**config.mk**
```make
export PLATFORM = ihp-sg13g2
export DESIGN_NAME = imem_fetch_responder
export DESIGN_NICKNAME = d
export VERILOG_FILES = /design/src/rtl/nes_cpu_pkg.sv /design/src/rtl/imem_fetch_responder.sv
export SDC_FILE = /design/constraint.sdc
export NUM_CORES = 1
export LEC_CHECK = 0
export ABC_AREA = 1
export BUFFER_PORTS_ARGS = -buffer_cell sg13g2_buf_4
export CAP_MARGIN = 20
export CORE_MARGIN = 24
export CORE_UTILIZATION = 35
export DETAILED_ROUTE_END_ITERATION = 8
export PLACE_DENSITY_LB_ADDON = 0.15
export SLEW_MARGIN = 20
export SYNTH_ARGS = -nofsm -noshare
export SYNTH_HDL_FRONTEND = slang
export SYNTH_SLANG_ARGS = --single-unit
```
**constraint.sdc**
```tcl
create_clock -name clk_i -period 2.2 [get_ports clk_i]
set_clock_uncertainty 0.05 [all_clocks]
set_input_delay 0.44 -clock clk_i [delete_from_list [all_inputs] [get_ports clk_i]]
set_output_delay 0.44 -clock clk_i [all_outputs]
set_load 0.01 [all_outputs]
```
**src/rtl/nes_cpu_pkg.sv**
```systemverilog
// Shared widths and fetch-responder state encoding for the NES CPU memory side.
package nes_cpu_pkg;

  localparam int MEM_ADDR_SIZE  = 16;
  localparam int BYTE           = 8;
  localparam int FETCH_BUNDLE_W = 3 * BYTE;

  typedef enum logic [2:0] {
    IDLE = 3'd0,
    RD0  = 3'd1,
    RD1  = 3'd2,
    RD2  = 3'd3,
    LAST = 3'd4,
    RESP = 3'd5
  } fetch_rsp_state_t;

endpackage

```
**src/rtl/imem_fetch_responder.sv**
```systemverilog
// Gathers opcode + two operand bytes from byte-wide sync memory into one bundle; 5 cycles accept->valid.
// Backpressure: bundle held in RESP until resp_ready_i; no new request accepted until then.
module imem_fetch_responder
  import nes_cpu_pkg::*;
(
  input  logic                      clk_i,
  input  logic                      rst_i,
  input  logic                      flush_i,
  input  logic                      req_valid_i,
  output logic                      req_ready_o,
  input  logic [MEM_ADDR_SIZE-1:0]  req_addr_i,
  output logic                      mem_rd_en_o,
  output logic [MEM_ADDR_SIZE-1:0]  mem_addr_o,
  input  logic [BYTE-1:0]           mem_data_i,
  output logic                      resp_valid_o,
  input  logic                      resp_ready_i,
  output logic [FETCH_BUNDLE_W-1:0] resp_data_o
);

  fetch_rsp_state_t            r_state;
  fetch_rsp_state_t            w_state_nxt;
  logic [MEM_ADDR_SIZE-1:0]    r_mem_addr;
  logic [FETCH_BUNDLE_W-1:0]   r_data;

  assign req_ready_o  = (r_state == IDLE) && !flush_i;
  assign mem_rd_en_o  = (r_state == RD0) || (r_state == RD1) || (r_state == RD2);
  assign resp_valid_o = (r_state == RESP);
  assign mem_addr_o   = r_mem_addr;
  assign resp_data_o  = r_data;

  always_ff @(posedge clk_i) begin
    if (rst_i) begin
      r_state <= IDLE;
    end else begin
      r_state <= w_state_nxt;
    end
  end

  always_comb begin
    w_state_nxt = r_state;
    case (r_state)
      IDLE:    if (req_valid_i && req_ready_o) w_state_nxt = RD0;
      RD0:     w_state_nxt = RD1;
      RD1:     w_state_nxt = RD2;
      RD2:     w_state_nxt = LAST;
      LAST:    w_state_nxt = RESP;
      RESP:    if (resp_ready_i) w_state_nxt = IDLE;
      default: w_state_nxt = IDLE;
    endcase
    if (flush_i) w_state_nxt = IDLE;
  end

  // Memory data lags the strobe by one cycle, so each byte lands one state after its read.
  always_ff @(posedge clk_i) begin
    if (rst_i) begin
      r_mem_addr <= '0;
      r_data     <= '0;
    end else if (!flush_i) begin
      case (r_state)
        IDLE: if (req_valid_i) r_mem_addr <= req_addr_i;
        RD0:  r_mem_addr <= r_mem_addr + MEM_ADDR_SIZE'(1);
        RD1: begin
          r_mem_addr          <= r_mem_addr + MEM_ADDR_SIZE'(1);
          r_data[BYTE-1:0]    <= mem_data_i;
        end
        RD2:  r_data[2*BYTE-1:BYTE]   <= mem_data_i;
        LAST: r_data[3*BYTE-1:2*BYTE] <= mem_data_i;
        default: ;
      endcase
    end
  end

endmodule

```
# Yosys cells after proc, flatten, opt, wreduce, memory -nomap -nowiden

Cells that the tools add are included.

Muxes and demuxes: 5
Reductions and logical operators: 14
Add/subtract/negate cells: 1
Bitwise logic cells: 1
Equal/unequal tests: 8

Operators with widths:

| kind                                                   | count |
|---|---|
| one-hot mux 16 bit (2 select lines)                    | 1 |
| one-hot mux 3 bit (6 select lines)                     | 1 |
| adder 16 x 1 -> 16 bit (second input constant)         | 1 |
| 2-to-1 mux 16 bit                                      | 1 |
| AND reduction 2 bit                                    | 4 |
| == test 3 x 2 -> 1 bit (second input constant)         | 2 |
| == test 3 bit (second input constant)                  | 2 |
| 2-to-1 mux 3 bit                                       | 2 |
| inequality test 2 x 1 -> 1 bit (second input constant) | 2 |
| OR reduction 2 bit                                     | 2 |
| == test 3 x 1 -> 1 bit (second input constant)         | 1 |
| zero test 3 bit                                        | 1 |
| AND reduction 3 bit                                    | 1 |
| logical AND 1 bit                                      | 2 |
| logical OR 1 bit                                       | 2 |
| inequality test 2 bit (second input constant)          | 1 |
| nonzero test 2 bit                                     | 1 |
| zero test 1 bit                                        | 1 |
| inverter 1 bit                                         | 1 |

Logic and storage cells: 34
Bits in registers: 43
Output and inout bits: 43
Bits of input ports: 29

# Logic depth before layout (Yosys ltp)

Gate-level depths: netlist (run 1).

Depth in word-level cells: 5
Depth in mapped cells: 12
Gate-level depth less buffers: 11

# Least setup slack after synthesis (run 1)

Ideal clock, no wire load.

Kind: register -> register
Start point: register r_mem_addr[1] (netlist: mem_addr_o[1])
End point: register r_mem_addr[15] (netlist: mem_addr_o[15])
Clock period less this slack: 1.501 ns
Path buffers: 0
Stages on the path, launching flop included: 12
Data required time: 2.024 ns
Arrival: 1.325 ns
Path slack: 0.699 ns
Library setup time: 0.126 ns
Cell sequence: dfrbpq_1 -> nand2_2 -> nor3_2 -> nand4_1 -> nor3_2 -> nand4_1 -> nor3_2 -> nand2_1 -> nand2_1 -> nand3_1 -> nand2_1 -> a21oi_2

Word-level cells in the longest chain between the ends: 2

Ends and longest elaborated chain:

| element                             | line                                                   | RTL |
|---|---|---|
| start: declaration                  | imem_fetch_responder.sv:22                             | `logic [MEM_ADDR_SIZE-1:0] r_mem_addr;` |
| start signal: assignment            | imem_fetch_responder.sv:60                             | `IDLE: if (req_valid_i) r_mem_addr <= req_addr_i;` |
| start signal: assignment            | imem_fetch_responder.sv:61                             | `RD0: r_mem_addr <= r_mem_addr + MEM_ADDR_SIZE'(1);` |
| start signal: assignment            | imem_fetch_responder.sv:63                             | `r_mem_addr <= r_mem_addr + MEM_ADDR_SIZE'(1);` |
| adder 16 x 1 -> 16 bit              | imem_fetch_responder.sv:61, imem_fetch_responder.sv:63 |  |
| one-hot mux 16 bit (2 select lines) | imem_fetch_responder.sv:59                             | `case (r_state)` |

No other way between the ends.
A chain may end at the register's enable or synchronous reset.

# Worst setup path in the final report (run 1)

Ends and elaborated chain as after synthesis.

==> flow_summary_export.csv, run 1 <==
group,metric,value,unit
sta,slew-limit-headroom,87.7,%
detailed_routing,drt_wl_total,8850,µm
global_routing,grtUsageTotal,5.31,%
placement,place_congestion,0.523,
power_and_ir_drop,peakVddDrop,3230,µV
synth,yosys-top-cells-area,"dfrbpq_1 (54%), a21oi_1 (9.9%), o21ai_1 (8.8%), inv_1 (5.7%), nand2_1 (4.4%)",
synth,ys_seq_elements,43,
power_and_ir_drop,switching_share,17.5,%
detailed_routing,wl_per_cell,22.7,µm
detailed_routing,drt_first_pass_iters,4,
min_path,hp-class,"reg2reg",
final_layout,antenna-diode-count,0,
synth,synth_cell_type_count,25,
sta,fin_crit_sh,77.8,%
final_layout,syn2layout_area_growth,38.5,%
floorplanning,dieHeight,154,µm
power_and_ir_drop,pwr-share-clk,21.1,%
power_and_ir_drop,leakagePower,358,nW
sta,finalSetupTns,0,ns
worst_setup_path,critPathKind,"reg2reg",
placement,post-dp-hpwl,7330,µm
power_and_ir_drop,power,1.60,mW
global_routing,antenna_found_initial,0,
cts,cts_hold_buffers,0,
global_routing,grt_pass1_wl,14000,µm
cts,cts_setup_buffers,0,
cts,clockBufferDepth,2,
sta,tightestPinTransition,0.308,ns
synth,synth_area,0.00394,mm²
final_layout,drive_gt1_share,22.8,%
worst_setup_path,path_max_fanout,5,
synth,ys.warnings.count,1,
detailed_routing,avgViaCountPerCell,5.08,
synth,synthCells,257,
floorplanning,fp.dieW,154,µm
final_layout,fillers,654,
worst_setup_path,crit_required,2.26,ns
floorplanning,die_area,0.0237,mm²
floorplanning,core,0.0108,mm²
floorplanning,nWellTaps,0,
sta,drv_slew,0,
synth,ys_seq_area_share,53.5,%
cts,htree_num_levels,3,
global_routing,grt_pass1_vias,2104,
cts,clkSinkCount,43,
sta,hold_viol,0,
cts,clk_pin_slew,0.05,ns
global_routing,overflow,0,
cts,cts_resized,0,
sta,setup_viol,0,
run_status,run_status,"finished, final reports clean",
power_and_ir_drop,p_comb_share,10.0,%
job,drv_cap,0,
global_routing,grt_max_degree,9,
sta,finalCriticalPeriod,1.71,ns
synth,synth_top_area_share,53.5,%
floorplanning,rows,27,
floorplanning,start_util,36.5,%
power_and_ir_drop,p_seq_share,68.9,%
cts,cts_tree,"done",
detailed_routing,drtAntennaViolNets,0,
sta,rsz0062_at_grt,"no",
power_and_ir_drop,power_switching,0.280,mW
synth,synth_area_per_cell,15.3,µm²
power_and_ir_drop,p_int,1.32,mW
sta,fanout_violations,0,
placement,io_buffers,71,
cts,cts_made_buffers,9,
cts,cts-root-buf,"buf_4",
synth,yosysTopAreaCell,"dfrbpq_1",
detailed_routing,drc,0,
detailed_routing,detailedRoute.firstIterationViolations,91,
worst_setup_path,worst_setup_path_end_kind,"register",
worst_setup_path,arrival,1.77,ns
detailed_routing,num_vias,1983,
final_layout,final_net_count,416,
cts,clk_latency,0.23,ns
worst_setup_path,cp-start-kind,"register",
sta,max_freq,0.584,GHz
power_and_ir_drop,powerDensity,294,mW/mm²
floorplanning,boundaryPins,72,
routing by layer:
layer,vias up,track usage [%],routed length (µm)
Metal1,1108,-,-
Metal2,856,12.9,4520
Metal3,19,8.76,4230
Metal4,0,0,100
Metal5,-,0,0
cell families (layout without fill, tap and decap cells):
| kind of cell | Yosys count | in the layout | share of synthesized area, % |
|---|---|---|---|
| flops | 43 | 43 | 53.5 |
| simple gates | 61 | 61 | 13.1 |
| other cells | 1 | 43 | 0.184 |
| compound gates | 94 | 94 | 23.2 |
| xor+xnor | 3 | 3 | 1.11 |
| buf+inv | 55 | 146 | 8.85 |
cell usage after synthesis, drive strengths merged:
cell type / number
a21oi: 44
dfrbpq: 43
inv: 43
o21ai: 38
nand2: 25
nor2: 16
buf: 12
nand3: 8
a221oi: 7
a21o: 5
nor3: 5
nand2b: 3
nand4: 2
nor2b: 2
xor2: 2
tiehi: 1
xnor2: 1
state kept, by name (all words and copies together), names as in the netlist:
signal       count
mem_addr_o      16
r_state          3
resp_data_o     24
area by class of cell:
cell class / count / area [µm²] / share of cell area [%]
Sequential cell: 43 / 2110 / 38.6
Multi-Input combinational cell: 158 / 1470 / 27.0
Timing Repair Buffer: 89 / 1160 / 21.3
Inverter: 43 / 241 / 4.43
Tie cell: 43 / 312 / 5.72
Clock inverter: 5 / 27.2 / 0.499
Clock buffer: 9 / 131 / 2.40
worst paths after layout:
kind         slack (ns)                          from  cells after the start                            to
max                0.49    mem_addr_o[1]$_SDFFE_PP0P_                     11   mem_addr_o[15]$_SDFFE_PP0P_
max reg2reg        0.49    mem_addr_o[1]$_SDFFE_PP0P_                     11   mem_addr_o[15]$_SDFFE_PP0P_
min                0.24  resp_data_o[20]$_SDFFE_PP0P_                      2  resp_data_o[20]$_SDFFE_PP0P_
min reg2reg        0.24  resp_data_o[20]$_SDFFE_PP0P_                      2  resp_data_o[20]$_SDFFE_PP0P_
layout by cell type, fill, tap and decap left out, drive strengths merged:
master,count
tiehi,43
a21oi,44
nand2,25
nor2b,2
nand3,8
nor3,5
xor2,2
nand2b,3
a221oi,7
dfrbpq,43
buf,98
nand4,2
a21o,5
nor2,16
xnor2,1
o21ai,38
inv,48
worst max-delay path, cell delays in order (launching register included):
cell,delay (ns)
dfrbpq_1,0.22
nand2_2,0.08
nor3_2,0.15
nand4_1,0.27
nor3_2,0.14
nand4_1,0.21
nor3_2,0.17
nand2_1,0.08
nand2_1,0.04
nand3_1,0.07
nand2_1,0.05
a21oi_2,0.05
metrics by stage:
step	hold slack [ns]	utilization [%]	area, µm²	worst slack, ns	std cells
finish	0.239	50.6	5450	0.488	390
floorplan	0.240	-	4240	0.699	299
global placement	0.227	49.1	5290	0.567	376
detailed placement	0.230	49.1	5290	0.501	376
global route	0.262	50.6	5450	0.278	390
CTS	0.243	50.6	5450	0.486	390
power by group through the flow:
| stage | registers, mW | logic, mW | clock network (mW) |
|---|---|---|---|
| floorplan | 1.12 | 0.0732 | 0 |
| global placement | 1.12 | 0.162 | 0 |
| detailed placement | 1.12 | 0.162 | 0 |
| CTS | 1.11 | 0.162 | 0.355 |
| global route | 1.11 | 0.180 | 0.392 |
| finish | 1.11 | 0.160 | 0.339 |
Note: power is estimated with default switching activity, not from simulation.
==> run 2, diff against run 1 <==
Clock period 2.2 ns to 1.6 ns, I/O delays scaled along.
==> flow_summary_export.csv, run 2 (synthesized netlist as in run 1, its figures left out) <==
group,metric,value,unit
run_status,run_status,"finished, final reports clean",
sta,tightestPinTransition,0.196,ns
cts,clkSinkCount,43,
power_and_ir_drop,p_seq_share,68.7,%
cts,cts_tree,"done",
sta,finalSetupTns,0,ns
placement,dp_cells,381,
placement,post-dp-hpwl,7250,µm
worst_setup_path,worst_setup_path_end_kind,"register",
placement,place_congestion,0.525,
detailed_routing,detailedRoute.firstIterationViolations,68,
cts,htree_num_levels,3,
global_routing,grt_pass1_wl,14000,µm
power_and_ir_drop,powerDensity,399,mW/mm²
global_routing,grt_max_degree,9,
placement,place_area,0.00533,mm²
detailed_routing,drc,0,
worst_setup_path,arrival,1.50,ns
sta,slew-limit-headroom,92.2,%
detailed_routing,num_vias,2039,
worst_setup_path,worstRegToRegCells,9,
power_and_ir_drop,pwr-share-clk,21.0,%
placement,dpl_worst_slack,0.0577,ns
power_and_ir_drop,switching_share,17.5,%
final_layout,largest_register_ffs,24,
floorplanning,start_util,36.5,%
sta,finalCriticalPeriod,1.46,ns
floorplanning,core,0.0108,mm²
sta,drv_slew,0,
detailed_routing,avgViaCountPerCell,5.10,
detailed_routing,drt_wl_total,8820,µm
sta,hold_viol,0,
floorplanning,boundaryPins,72,
power_and_ir_drop,peakVddDrop,2660,µV
floorplanning,rows,27,
final_layout,regArea,0.00211,mm²
final_layout,final_net_count,426,
detailed_routing,drtAntennaViolNets,0,
cts,cts-root-buf,"buf_4",
sta,fin_crit_sh,91.0,%
final_layout,drive_gt1_share,24.8,%
final_layout,syn2layout_area_growth,41.0,%
global_routing,grt_pass1_vias,2196,
sta,fanout_violations,0,
sta,max_freq,0.686,GHz
final_layout,stdcell_count,400,
sta,setup_viol,0,
detailed_routing,wl_per_cell,22.1,µm
cts,clk_latency,0.23,ns
sta,rsz0062_at_grt,"yes",
global_routing,antenna_found_initial,0,
min_path,min_path_cells,2,
min_path,hp-class,"in2reg",
power_and_ir_drop,power_switching,0.388,mW
job,drv_cap,0,
sta,worst_slack,0.143,ns
final_layout,final_cell_mix,"buf_4 (81), inv_1 (44), a21oi_1 (43), tiehi (43), dfrbpq_1 (39)",
final_layout,antenna-diode-count,0,
final_layout,multi_input_area,0.00148,mm²
cts,clk_pin_slew,0.05,ns
worst_setup_path,path_max_fanout,4,
worst_setup_path,cp-start-kind,"register",
power_and_ir_drop,leakagePower,353,nW
cts,clockBufferDepth,2,
floorplanning,nWellTaps,0,
global_routing,overflow,0,
floorplanning,fp.dieW,154,µm
sta,fin_hold_ws,0.201,ns
final_layout,final_area,0.00555,mm²
final_layout,fillers,655,
floorplanning,die_area,0.0237,mm²
placement,io_buffers,71,
global_routing,grtUsageTotal,5.28,%
power_and_ir_drop,p_int,1.83,mW
detailed_routing,drt_first_pass_iters,4,
floorplanning,dieHeight,154,µm
worst_setup_path,critPathKind,"reg2reg",
worst_setup_path,crit_required,1.65,ns
final_layout,final_common_cell,"buf_4",
cts,cts_made_buffers,9,
power_and_ir_drop,p_comb_share,10.3,%
==> run 2: changes by cell type in the layout (fill, tap and decap cells not counted), sizes merged <==
cell / previous run / this run
buf: 98 / 108
==> run 2: path summary, 6_finish.rpt <==
path | startpoint | slack, ns | end
worst max register to register | mem_addr_o[1]$_SDFFE_PP0P_ | 0.14 | mem_addr_o[14]$_SDFFE_PP0P_
worst min-delay path | rst_i | 0.20 | mem_addr_o[6]$_SDFFE_PP0P_
worst min register to register | resp_data_o[4]$_SDFFE_PP0P_ | 0.24 | resp_data_o[4]$_SDFFE_PP0P_
worst max-delay path | mem_addr_o[1]$_SDFFE_PP0P_ | 0.14 | mem_addr_o[14]$_SDFFE_PP0P_
==> run 2: through the flow <==
| stage | power, mW | utilization (%) |
|---|---|---|
| 3_3_place_gp | 1.76 | 49.5 |
| 6_report | 2.22 | 51.5 |
| 2_1_floorplan | 1.64 | - |
| 5_1_grt | 2.32 | 51.5 |
| 3_5_place_dp | 1.76 | 49.5 |
| 4_1_cts | 2.24 | 50.9 |
==> run 2: final cells by class <==
type	count	area share [%]
multi-input combinational	158	26.6
sequential	43	38.1
clock buffer	9	2.35
clock inverter	5	0.490
timing repair buffer	99	22.4
inverter	43	4.41
tie	43	5.62
==> run 2: repair_timing <==
action / 4_1_cts / 5_1_grt
setup buffers: 0 / 5
hold buffers: 0 / 0
gates resized for setup: 0 / 10
endpoints found under the hold margin: 0 / 0
setup endpoints to repair: 0 / 8
==> run 2: critical path, cell delays in order (launching register included) <==
cell	delay, ns
dfrbpq_2	0.20
nand2_2	0.07
nor3_2	0.09
nand4_1	0.16
nor3_2	0.13
nand4_1	0.16
nor3_2	0.17
xor2_1	0.15
o21ai_1	0.08
a21oi_1	0.08
==> run 2: metal layers <==
layer | up-vias | part of all wire (%) | wire length [µm] | GRT usage (%)
Metal1 | 1128 | - | - | -
Metal2 | 888 | 51 | 4470 | 12.5
Metal3 | 23 | 48 | 4210 | 8.94
Metal4 | 0 | 1.6 | 139 | 0.0958
Metal5 | - | 0 | 0 | 0
==> run 2: power groups by stage <==
stage	clock (mW)	sequential [mW]	combinational, mW
finish	0.465	1.52	0.229
global route	0.540	1.52	0.257
global placement	0	1.54	0.225
CTS	0.490	1.52	0.225
detailed placement	0	1.54	0.224
floorplan	0	1.54	0.101
==> run 3, diff against run 2 <==
Settings changed: CORE_UTILIZATION 35 to 50, PLACE_DENSITY set to 0.79, PLACE_DENSITY_LB_ADDON 0.15 to unset.
==> flow_summary_export.csv, run 3 (synthesized netlist as in run 1, its figures left out) <==
group,metric,value,unit
cts,clockBufferDepth,2,
detailed_routing,drc,0,
job,drv_cap,0,
worst_setup_path,cp-start-kind,"register",
final_layout,syn2layout_area_growth,42.4,%
floorplanning,start_util,53.6,%
detailed_routing,drt_wl_total,9020,µm
worst_setup_path,path_max_fanout,3,
floorplanning,nWellTaps,0,
final_layout,final_common_cell,"buf_4",
sta,finalSetupTns,-0.00141,ns
floorplanning,dieHeight,137,µm
worst_setup_path,r2r_slack,-0.001,ns
floorplanning,core,0.00734,mm²
sta,worst_slack,-0.00141,ns
power_and_ir_drop,power,2.21,mW
detailed_routing,wl_metal4,300,µm
worst_setup_path,worst_setup_path_end_kind,"register",
min_path,hp-class,"in2reg",
power_and_ir_drop,powerDensity,394,mW/mm²
placement,dp_cells,380,
sta,setup_viol,1,
cts,clk_pin_slew,0.05,ns
power_and_ir_drop,leakagePower,142,nW
detailed_routing,metal3_length,3650,µm
sta,hold_viol,0,
global_routing,use_metal4,0,%
worst_setup_path,crit_required,1.64,ns
placement,place_area,0.00533,mm²
min_path,min_from,"rst_i",
global_routing,metal2_usage,17.5,%
worst_setup_path,worstRegToRegCells,11,
global_routing,grt_pass1_wl,13500,µm
global_routing,grt_pass1_vias,2098,
worst_setup_path,timing.rr.end,"mem_addr_o[12]$_SDFFE_PP0P_",
cts,clkSinkCount,43,
run_status,violations,"negative setup slack",
detailed_routing,metal2_length,5060,µm
floorplanning,fp.dieW,137,µm
final_layout,antenna-diode-count,0,
cts,cts_tree,"done",
sta,rsz0062_at_grt,"yes",
final_layout,largest_register_ffs,24,
global_routing,busiest_layer,"Metal2",
sta,fanout_violations,0,
cts,cts_made_buffers,9,
sta,slew-limit-headroom,89.4,%
sta,fin_crit_sh,100,%
sta,tightestPinTransition,0.267,ns
cts,cts-root-buf,"buf_4",
detailed_routing,wl_per_cell,22.2,µm
run_status,run_status,"finished, violations left",
worst_setup_path,arrival,1.64,ns
final_layout,final_area,0.00560,mm²
sta,drv_slew,0,
final_layout,final_net_count,432,
detailed_routing,drt_first_pass_iters,4,
placement,dpl_worst_slack,0.0813,ns
worst_setup_path,regToRegStartpoint,"mem_addr_o[1]$_SDFFE_PP0P_",
sta,fin_hold_ws,0.197,ns
global_routing,metal3_usage,9.91,%
cts,htree_num_levels,3,
floorplanning,die_area,0.0187,mm²
detailed_routing,num_vias,2097,
floorplanning,boundaryPins,72,
cts,cts_hold_buffers,0,
detailed_routing,detailedRoute.firstIterationViolations,135,
global_routing,overflow,0,
final_layout,stdcell_count,406,
min_path,min_path_cells,2,
final_layout,final_core_util,76.3,%
placement,io_buffers,71,
power_and_ir_drop,peakVddDrop,4590,µV
detailed_routing,avgViaCountPerCell,5.17,
global_routing,grtUsageTotal,6.63,%
min_path,holdPathEnd,"mem_addr_o[6]$_SDFFE_PP0P_",
sta,finalCriticalPeriod,1.60,ns
floorplanning,rows,22,
detailed_routing,drtAntennaViolNets,0,
placement,post-dp-hpwl,7270,µm
final_layout,final_cell_mix,"buf_4 (80), inv_1 (45), tiehi (43)",
global_routing,antenna_found_initial,0,
sta,max_freq,0.624,GHz
final_layout,drive_gt1_share,25.1,%
placement,place_congestion,0.505,
cts,clk_latency,0.23,ns
worst_setup_path,critPathKind,"reg2reg",
global_routing,grt_max_degree,9,
==> run 3: worst max path at each step <==
stage                                           from                          end  slack [ns]
after CTS                 mem_addr_o[1]$_SDFFE_PP0P_  mem_addr_o[15]$_SDFFE_PP0P_        0.05
after detailed placement  mem_addr_o[1]$_SDFFE_PP0P_  mem_addr_o[14]$_SDFFE_PP0P_        0.08
after floorplan           mem_addr_o[1]$_SDFFE_PP0P_  mem_addr_o[15]$_SDFFE_PP0P_         0.1
after global routing      mem_addr_o[1]$_SDFFE_PP0P_  mem_addr_o[12]$_SDFFE_PP0P_       -0.10
final                     mem_addr_o[1]$_SDFFE_PP0P_  mem_addr_o[12]$_SDFFE_PP0P_      -0.001
after global placement    mem_addr_o[1]$_SDFFE_PP0P_  mem_addr_o[14]$_SDFFE_PP0P_        0.08
==> run 3: power by group <==
| part | total, mW | internal, mW | switching [mW] |
|---|---|---|---|
| logic | 0.232 | 0.112 | 0.119 |
| clock network | 0.453 | 0.216 | 0.237 |
| registers | 1.52 | 1.50 | 0.0235 |
==> run 3: layer usage <==
layer | share of wire [%] | up-vias
Metal5 | 0 | -
Metal1 | - | 1144
Metal2 | 56 | 904
Metal4 | 3.3 | 0
Metal3 | 41 | 49
==> run 3: cell type report <==
type,count,area (µm²)
Inverter,43,243
Multi-Input combinational cell,158,1500
Sequential cell,43,2110
Timing Repair Buffer,105,1280
Clock buffer,9,131
Clock inverter,5,27.2
Tie cell,43,312
Fill cell,357,1740
==> run 3: worst max-delay path, cell delays in order, from the launching register on <==
cell,delay [ns]
dfrbpq_2,0.20
nand2_2,0.06
nor3_2,0.11
nand4_1,0.17
nor3_2,0.14
nand4_1,0.18
buf_1,0.11
buf_2,0.08
buf_1,0.07
xnor2_1,0.10
a21o_1,0.12
a21oi_1,0.09
==> run 3: repair_timing <==
item / in CTS / in global routing
resized for setup: 0 / 12
setup endpoints to repair: 0 / 13
setup buffers: 0 / 12
